[src/rtl/pal_cfg_pkg.sv]
// Shared definitions for the PAL configuration loader: PAL geometry,
// default bitstream length, CRC polynomial, state encoding and the
// byte-wide CRC-8 update used by the loader.
package pal_cfg_pkg;

  // PAL geometry: inputs, product terms, outputs.
  localparam int PAL_N = 8;
  localparam int PAL_M = 16;
  localparam int PAL_P = 8;

  // AND plane carries true and complement of every input per product term,
  // OR plane selects product terms per output.
  localparam int CFG_BITS_DEFAULT = 2 * PAL_N * PAL_M + PAL_M * PAL_P;

  // CRC-8, init 0x00, MSB-first, unreflected, no final XOR.
  localparam logic [7:0] CRC_POLY_DEFAULT = 8'h07;

  typedef enum logic [1:0] {
    ST_IDLE  = 2'd0,
    ST_LOAD  = 2'd1,
    ST_CHECK = 2'd2,
    ST_APPLY = 2'd3
  } cfg_state_e;

  // Folds one data byte into the running CRC, eight polynomial steps unrolled.
  function automatic logic [7:0] crc8_byte(input logic [7:0] crc,
                                           input logic [7:0] data,
                                           input logic [7:0] poly);
    logic [7:0] c;
    c = crc ^ data;
    for (int i = 0; i < 8; i++) begin
      if (c[7]) begin
        c = {c[6:0], 1'b0} ^ poly;
      end else begin
        c = {c[6:0], 1'b0};
      end
    end
    return c;
  endfunction

endpackage

[src/rtl/pal_cfg_serializer.sv]
// Byte-in / bit-out shift register feeding the PAL's serial config input.
// A new byte can be taken while the last bit of the current one is on the
// wire, so back-to-back bytes produce a gapless bit stream.
module pal_cfg_serializer (
  input  logic       clk,
  input  logic       srst,
  input  logic       en_i,
  input  logic [7:0] data_i,
  input  logic       valid_i,
  output logic       ready_o,
  output logic       cfg_out_o,
  output logic       cfg_shift_o,
  output logic       last_bit_o
);

  logic [7:0] sr_q;
  logic [7:0] sr_d;
  logic [2:0] cnt_q;
  logic [2:0] cnt_d;
  logic       full_q;
  logic       full_d;
  logic       accept;

  assign last_bit_o  = full_q && (cnt_q == 3'd7);
  assign ready_o     = en_i && (!full_q || last_bit_o);
  assign accept      = ready_o && valid_i;
  assign cfg_shift_o = full_q;
  assign cfg_out_o   = full_q && sr_q[7];

  // Shift one bit per cycle while loaded; a fresh byte overrides the shift.
  always_comb begin
    sr_d   = sr_q;
    cnt_d  = cnt_q;
    full_d = full_q;
    if (full_q) begin
      sr_d  = {sr_q[6:0], 1'b0};
      cnt_d = cnt_q + 3'd1;
      if (cnt_q == 3'd7) begin
        full_d = 1'b0;
      end
    end
    if (accept) begin
      sr_d   = data_i;
      cnt_d  = 3'd0;
      full_d = 1'b1;
    end
  end

  // Shift register, bit counter and occupancy flag.
  always_ff @(posedge clk) begin
    if (srst) begin
      sr_q   <= 8'h00;
      cnt_q  <= 3'd0;
      full_q <= 1'b0;
    end else begin
      sr_q   <= sr_d;
      cnt_q  <= cnt_d;
      full_q <= full_d;
    end
  end

endmodule

[src/rtl/pal_cfg_loader.sv]
// PAL configuration front end: takes the bitstream as bytes, serialises it
// MSB-first to the PAL, checks the trailing CRC-8 byte and only then
// strobes the PAL enable. A bitstream with a bad CRC is never applied.
module pal_cfg_loader
  import pal_cfg_pkg::*;
#(
  parameter int         CFG_BITS = CFG_BITS_DEFAULT,
  parameter logic [7:0] CRC_POLY = CRC_POLY_DEFAULT
) (
  input  logic       CLK,
  input  logic       RES,
  input  logic       START,
  input  logic [7:0] DIN,
  input  logic       DIN_VALID,
  output logic       DIN_READY,
  output logic       CFG_OUT,
  output logic       CFG_SHIFT,
  output logic       CFG_APPLY,
  output logic       BUSY,
  output logic       DONE,
  output logic       ERR
);

  localparam int                NBYTES   = CFG_BITS / 8;
  localparam int                BYTE_W   = $clog2(NBYTES + 1);
  localparam logic [BYTE_W-1:0] NBYTES_C = BYTE_W'(NBYTES);

  localparam logic [1:0] IDLE  = ST_IDLE;
  localparam logic [1:0] LOAD  = ST_LOAD;
  localparam logic [1:0] CHECK = ST_CHECK;
  localparam logic [1:0] APPLY = ST_APPLY;

  logic [1:0]        state_q;
  logic [1:0]        state_d;
  logic [BYTE_W-1:0] byte_cnt_q;
  logic [BYTE_W-1:0] byte_cnt_d;
  logic [7:0]        crc_q;
  logic [7:0]        crc_d;
  logic              apply_q;
  logic              apply_d;
  logic              done_q;
  logic              done_d;
  logic              err_q;
  logic              err_d;

  logic ser_en;
  logic ser_ready;
  logic ser_last;
  logic data_acc;

  // Data bytes are only offered to the serializer until the full payload is in;
  // this also keeps an early CRC byte out of the data path.
  assign ser_en   = (state_q == LOAD) && (byte_cnt_q < NBYTES_C);
  assign data_acc = ser_ready && DIN_VALID;

  pal_cfg_serializer u_ser (
    .clk         (CLK),
    .srst        (RES),
    .en_i        (ser_en),
    .data_i      (DIN),
    .valid_i     (DIN_VALID),
    .ready_o     (ser_ready),
    .cfg_out_o   (CFG_OUT),
    .cfg_shift_o (CFG_SHIFT),
    .last_bit_o  (ser_last)
  );

  assign DIN_READY = ser_ready || (state_q == CHECK);
  assign BUSY      = (state_q != IDLE);
  assign CFG_APPLY = apply_q;
  assign DONE      = done_q;
  assign ERR       = err_q;

  // Load sequencing, CRC accumulation and the apply/error decision.
  always_comb begin
    state_d    = state_q;
    byte_cnt_d = byte_cnt_q;
    crc_d      = crc_q;
    apply_d    = 1'b0;
    done_d     = done_q;
    err_d      = err_q;
    case (state_q)
      IDLE: begin
        if (START) begin
          done_d     = 1'b0;
          err_d      = 1'b0;
          crc_d      = 8'h00;
          byte_cnt_d = '0;
          state_d    = LOAD;
        end
      end
      LOAD: begin
        if (data_acc) begin
          crc_d = crc8_byte(crc_q, DIN, CRC_POLY);
          if (byte_cnt_q != NBYTES_C) begin
            byte_cnt_d = byte_cnt_q + BYTE_W'(1);
          end
        end
        // Only the final byte's last bit can coincide with a full byte count.
        if ((byte_cnt_q == NBYTES_C) && ser_last) begin
          state_d = CHECK;
        end
      end
      CHECK: begin
        if (DIN_VALID) begin
          if (DIN == crc_q) begin
            state_d = APPLY;
          end else begin
            err_d   = 1'b1;
            state_d = IDLE;
          end
        end
      end
      APPLY: begin
        apply_d = 1'b1;
        done_d  = 1'b1;
        state_d = IDLE;
      end
      default: begin
        state_d = IDLE;
      end
    endcase
  end

  // State, counters and status flags; reset aborts any load without applying.
  always_ff @(posedge CLK) begin
    if (RES) begin
      state_q    <= IDLE;
      byte_cnt_q <= '0;
      crc_q      <= 8'h00;
      apply_q    <= 1'b0;
      done_q     <= 1'b0;
      err_q      <= 1'b0;
    end else begin
      state_q    <= state_d;
      byte_cnt_q <= byte_cnt_d;
      crc_q      <= crc_d;
      apply_q    <= apply_d;
      done_q     <= done_d;
      err_q      <= err_d;
    end
  end

endmodule

[config.mk]
export PLATFORM = asap7
export DESIGN_NAME = pal_cfg_loader
export DESIGN_NICKNAME = d
export VERILOG_FILES = /design/src/rtl/pal_cfg_pkg.sv /design/src/rtl/pal_cfg_serializer.sv /design/src/rtl/pal_cfg_loader.sv
export SDC_FILE = /design/constraint.sdc
export NUM_CORES = 1
export LEC_CHECK = 0
export BUFFER_PORTS_ARGS = -buffer_cell BUFx2_ASAP7_75t_R
export CAP_MARGIN = 30
export CORE_MARGIN = 1
export CORE_UTILIZATION = 55
export CORNER = TC
export CTS_CLUSTER_SIZE = 20
export DETAILED_ROUTE_END_ITERATION = 8
export PLACE_DENSITY_LB_ADDON = 0.15
export SYNTH_ARGS = -nofsm -noshare
export SYNTH_HDL_FRONTEND = slang
export SYNTH_SLANG_ARGS = --single-unit
[constraint.sdc]
# times in ps, capacitances in fF
create_clock -name CLK -period 480 [get_ports CLK]
set_input_delay 48 -clock CLK [delete_from_list [all_inputs] [get_ports CLK]]
set_output_delay 48 -clock CLK [all_outputs]
set_load 0.5 [all_outputs]
==> results of run 1 <==
==> stage by stage <==
step                instance area [µm²]  instances  power (mW)   util  worst slack, ps
floorplan                          26.1        193       0.196      -              225
global placement                   27.9        251       0.203  0.604              176
detailed placement                 27.9        251       0.204  0.604              170
CTS                                28.6        259       0.247  0.618              149
global route                       28.6        259       0.254  0.618              139
finish                             28.6        259       0.247  0.618              148
==> logic make-up (layout without fill, tap and decap cells) <==
group | count (synthesis) | count (layout) | share of synthesized area
AO/OA/AOI/OAI | 44 | 44 | 0.206
buffers and inverters | 29 | 45 | 0.0676
flip-flops | 31 | 31 | 0.346
XOR/XNOR | 23 | 23 | 0.142
AND/OR/NAND/NOR | 66 | 66 | 0.239
==> per-layer routing <==
metal | share of wire | global-route usage | up-vias
M3 | 0.48 | 0.138 | 70
M5 | 0.033 | 0.0244 | 0
M2 | 0.41 | 0.154 | 912
M6 | 0 | 0 | 0
M7 | 0 | 0 | -
M1 | - | - | 689
M4 | 0.071 | 0.0275 | 18
==> worst max path at each step <==
stage          depth (start not counted)   endpoint              start  slack (ps)
2_1_floorplan                          6   crc_q[4]      byte_cnt_q[4]         225
3_3_place_gp                           4   crc_q[6]  u_ser.cfg_shift_o         176
3_5_place_dp                           4   crc_q[6]  u_ser.cfg_shift_o         170
4_1_cts                                3  DIN_READY  u_ser.cfg_shift_o         149
5_1_grt                                3  DIN_READY  u_ser.cfg_shift_o         139
6_report                               3  DIN_READY  u_ser.cfg_shift_o         148
==> registers in the layout, indices dropped and copies added (netlist names) <==
register	count
crc_q	8
u_ser.sr_q	8
byte_cnt_q	6
u_ser.cnt_q	3
state_q	2
CFG_APPLY	1
DONE	1
ERR	1
u_ser.cfg_shift_o	1
==> placed cells by master, fill, tap and decap left out, types with 9 or more instances in the layout <==
cell type  netlist  final
AND3x1          19     19
OA21x2          11     11
DFFHQNx1        31     31
INVx1           18     18
XNOR2x2         16     16
BUFx2            5     24
OA211x2          9      9
NAND2x1         11     11
==> power groups by stage <==
stage	sequential (mW)	clock (mW)	combinational, mW
2_1_floorplan	0.102	0	0.0936
3_3_place_gp	0.107	0	0.0960
3_5_place_dp	0.107	0	0.0968
4_1_cts	0.103	0.0461	0.0975
5_1_grt	0.104	0.0481	0.102
6_report	0.104	0.0456	0.0974
==> cell type report <==
| type | instances | area (µm²) |
|---|---|---|
| Fill cell | 247 | 17.7 |
| Inverter | 19 | 0.846 |
| Sequential cell | 31 | 9.04 |
| Timing Repair Buffer | 18 | 1.31 |
| Tap cell | 50 | 1.46 |
| Clock buffer | 8 | 0.671 |
| Multi-Input combinational cell | 133 | 15.3 |
==> critical path, stage by stage (launching register included) <==
cell      delay (ps)
DFFHQNx1         106
AO21x2            66
AO22x1            39
BUFx2             20
==> flow_metrics.tcl, run 1 <==
set metrics [dict create \
    cap_violations 0 \
    path_max_fanout 16 \
    rrSetupSlack_ps 169 \
    start_util 0.564 \
    vias 1689 \
    slew_headroom 0.535 \
    tightest_slew_ps 149 \
    clkPwrFrac 0.185 \
    clk_latency_ps 50 \
    clockRootBuffer "BUFx2" \
    cp-start-kind "register" \
    syn_avg_cell_area_um2 0.135 \
    clk_pin_slew_ps 29 \
    whs_ps 21.1 \
    synthTopCellsByArea "DFFHQNx1, XNOR2x2, AND3x1, OA21x2, OA211x2" \
    vdd_ir_drop_max_mv 1.64 \
    rows 25 \
    synthCells 193 \
    dp_hpwl_um 309 \
    leakage_nw 23.8 \
    ff2ff_path_depth 4 \
    worstSetupEndpointType "output port" \
    drc 0 \
    p_comb_frac 0.395 \
    fmax_mhz 3020 \
    pwr-share-seq 0.420 \
    final_max_slew_viol_count 0 \
    ant_nets 0 \
    grt_pass1_vias 1631 \
    m3_wirelength_um 201 \
    p_per_area_nw_per_um2 8620 \
    viasPerCell 6.52 \
    synth_fp_nets 205 \
    finClkSkew_ps 3.98 \
    synth_cell_types 34 \
    ys_seq_area_frac 0.346 \
    crit_type "register to output port" \
    grt_first_pass_wirelength_um 698 \
    cts_resized 0 \
    synth.most_common_cell "DFFHQNx1" \
    ys.warnings.count 1 \
    die_h_um 8.89 \
    die_w_um 8.89 \
    postCtsSetupBuffers 0 \
    setup_viol 0 \
    rsz0062_at_grt "false" \
    coreArea_um2 46.3 \
    ys.flop_type "DFFHQNx1" \
    async_flop_share 0 \
    routed_wl_um 420 \
    area_growth_pct 9.67 \
    r2r_start "u_ser.cfg_shift_o" \
    status "complete, no violations" \
    io_buffers 18 \
    p_int_mw 0.165 \
    hold_buffers 0 \
    numClockSinks 31 \
    syn-cell-area_um2 26.1 \
    worst_r2r_endpoint "crc_q[6]" \
    drtIter0Drc 27 \
    drt-wirelength-per-cell_um 1.62 \
    holdPathEnd "u_ser.cfg_shift_o" \
    finalHoldViolations 0 \
    cts_tree "done" \
    yosys.area.top_type_share 0.346 \
    routed-wl-m4_um 30 \
    min_period_ps 332 \
    place.gp.congestion 0.490 \
    drive_above_1_share 0.416 \
    num_io_pins 19 \
    wl_m2_um 174 \
    min_period_over_period 0.691 \
    required_ps 432 \
    clock_path_buffers 2 \
    ys_top_cells_by_count "DFFHQNx1, AND3x1, INVx1, XNOR2x2" \
    h-tree-depth 2 \
    arrival_ps 284 \
    finalSetupTns_ps 0 \
    grt_overflow_total 0 \
    grt_start_max_net_pins 24 \
    dr.pass1.iters 3 \
    switching_power_mw 0.0818 \
    yosys.area.top_type "DFFHQNx1" \
    nNetsFinal 220 \
    cts_buffers 5 \
    hp-class "input port to register" \
    ys_ff_latch 31 \
    min_path_cells 2 \
    grt_util_all_layers 0.0704 \
    hold_start "RES" \
    switching_share 0.332 \
    dieArea_um2 79.0 \
    num_antenna_cells 0 \
]
Power figures use the tool's default switching activity.
==> inputs of run 2 (changes only) <==
--- a/config.mk
+++ b/config.mk
@@ -5,6 +5,7 @@
 export SDC_FILE = /design/constraint.sdc
 export NUM_CORES = 1
 export LEC_CHECK = 0
+export ABC_AREA = 1
 export BUFFER_PORTS_ARGS = -buffer_cell BUFx2_ASAP7_75t_R
 export CAP_MARGIN = 30
 export CORE_MARGIN = 1
==> constraint.sdc (replaced) <==
# times in ps, capacitances in fF
create_clock -name CLK -period 340 [get_ports CLK]
set_input_delay 34 -clock CLK [delete_from_list [all_inputs] [get_ports CLK]]
set_output_delay 34 -clock CLK [all_outputs]
set_load 0.5 [all_outputs]
==> flow_metrics.tcl, run 2 <==
set metrics [dict create \
    num_antenna_cells 0 \
    finalHoldViolations 0 \
    path_cells "INVx3, NAND2x2, INVx3, NAND2x2, NOR2x2, AO21x1, BUFx2" \
    tightest_slew_ps 131 \
    num_io_pins 19 \
    final_max_slew_viol_count 0 \
    pwr-share-seq 0.379 \
    clkPwrFrac 0.181 \
    fmax_mhz 3410 \
    vias 1890 \
    clockRootBuffer "BUFx2" \
    cp-start-kind "register" \
    synth.most_common_cell "NAND2x1" \
    p_per_area_nw_per_um2 11400 \
    grt_overflow_total 0 \
    ys.warnings.count 1 \
    syn-cell-area_um2 29.9 \
    area_growth_pct 10.1 \
    arrival_ps 260 \
    drive_above_1_share 0.273 \
    finalSetupTns_ps 0 \
    setup_ws_ps 46.4 \
    min_period_over_period 0.864 \
    ys_seq_area_frac 0.302 \
    drtIter0Drc 27 \
    syn_avg_cell_area_um2 0.121 \
    required_ps 306 \
    grt_first_pass_wirelength_um 789 \
    final_cell_mix "NAND2x1, INVx1, DFFHQNx1" \
    slew_headroom 0.592 \
    worstSetupEndpointType "output port" \
    m3_wirelength_um 231 \
    fillerInstances 316 \
    ant_nets 0 \
    synthTopCellsByArea "DFFHQNx1, AOI21x1, NAND2x1, AO21x1, XOR2x2" \
    async_flop_share 0 \
    cpMaxStageDelayCell "DFFHQNx1" \
    grt_util_all_layers 0.0708 \
    grt_pass1_vias 1873 \
    leakage_nw 27.1 \
    vdd_ir_drop_max_mv 2.35 \
    layout_commonest_cell "NAND2x1" \
    ys_ff_latch 31 \
    routed_wl_um 465 \
    wl_m2_um 193 \
    dr.pass1.iters 3 \
    cap_violations 0 \
    switching_share 0.372 \
    synth_fp_nets 260 \
    rsz0062_at_grt "false" \
    path_max_fanout 6 \
    ys.flop_type "DFFHQNx1" \
    rows 27 \
    clock_path_buffers 2 \
    drc 0 \
    slowest_delay_ps 80 \
    finClkSkew_ps 4.40 \
    clk_pin_slew_ps 29 \
    dieArea_um2 88.0 \
    coreArea_um2 53.5 \
    drt-wirelength-per-cell_um 1.43 \
    die_w_um 9.38 \
    routed-wl-m4_um 23 \
    yosys.area.top_type "DFFHQNx1" \
    start_util 0.559 \
    ys_top_cells_by_count "NAND2x1, INVx1, DFFHQNx1, AOI21x1, AO21x1" \
    p_int_mw 0.236 \
    p_comb_frac 0.440 \
    multi_input_area_um2 18.1 \
    h-tree-depth 2 \
    yosys.area.top_type_share 0.302 \
    top_regs "crc_q x8, u_ser.sr_q x8, byte_cnt_q x6" \
    crit_type "register to output port" \
    status "complete, no violations" \
    min_period_ps 294 \
    cp_top_family "flip-flops" \
    dp_worst_setup_slack_ps 56.6 \
    clk_latency_ps 50 \
    seqCellArea_um2 9.04 \
    die_h_um 9.38 \
    place.gp.congestion 0.512 \
    setup_viol 0 \
    grt_start_max_net_pins 21 \
    synth_cell_types 26 \
    dp_hpwl_um 369 \
    cts_tree "done" \
    path_buf_inv 3 \
    hp-class "input port to register" \
    switching_power_mw 0.140 \
    cts_buffers 5 \
    io_buffers 18 \
    synthCells 248 \
    viasPerCell 5.82 \
    nNetsFinal 283 \
    numClockSinks 31 \
]
[run 2: cell count changes in the layout (fill, tap and decap cells not counted), moves of 8 or more]
cell	previous run	this run
AO21x1	3	22
NAND2x1	11	39
OA211x2	9	0
INVx1	18	32
OA21x2	11	3
NOR2x1	7	18
XNOR2x2	16	6
AND3x1	19	5
AOI21x1	2	30
[run 2: logic make-up after synthesis]
family,share of synthesized area
and+or+nand+nor,0.274
DFF,0.302
AOI/OAI and AO/OA,0.240
buffers and inverters,0.0930
xor gates and xnor gates,0.0910
[run 2: timing repair]
action,CTS,global route
hold buffers,0,2
setup buffers,0,0
resized for setup,0,0
setup endpoints to repair,0,0
hold endpoints to repair,0,2
[run 2: layout make-up]
type	count	share of cell area
Multi-Input combinational cell	173	0.550
Sequential cell	31	0.274
Inverter	35	0.0500
Clock buffer	7	0.0208
Tap cell	54	0.0478
Timing Repair Buffer	25	0.0575
[run 2: worst paths after layout]
check	start	endpoint	slack, ps	cells past startpoint
setup / recovery	state_q[0]	DIN_READY	46	7
hold / removal	DIN[5]	u_ser.sr_q[5]	2	3
setup reg to reg	state_q[0]	crc_q[7]	51	10
hold reg to reg	ERR	ERR	67	3
[run 2: power groups by stage]
stage,clock network (mW),logic [mW],registers (mW)
after floorplan,0,0.150,0.146
after detailed placement,0,0.165,0.147
final,0.0681,0.165,0.142
after global placement,0,0.164,0.147
after global routing,0.0724,0.173,0.143
after CTS,0.0698,0.166,0.142
[run 2: metal layers]
| layer | global-route usage | share of wire |
|---|---|---|
| M7 | 0 | 0 |
| M6 | 0 | 0 |
| M5 | 0.0260 | 0.037 |
| M4 | 0.0230 | 0.049 |
| M3 | 0.142 | 0.50 |
| M2 | 0.153 | 0.42 |
[run 2: tightest hold or removal path: cells and delay by family]
family,cells,cell delay [ps]
buf+inv,2,26
compound gates,1,9
[run 2: stage by stage]
| stage | cell area, µm² | instances | hold slack, ps | total power, mW | utilization |
|---|---|---|---|---|---|
| finish | 33.0 | 325 | 2.03 | 0.375 | 0.616 |
| floorplan | 29.9 | 248 | 38.7 | 0.297 | - |
| detailed placement | 32.1 | 316 | 60.3 | 0.313 | 0.600 |
| global placement | 32.1 | 316 | 60.5 | 0.311 | 0.600 |
| global route | 33.0 | 325 | 0.362 | 0.389 | 0.616 |
| CTS | 32.8 | 323 | 0.0516 | 0.378 | 0.613 |
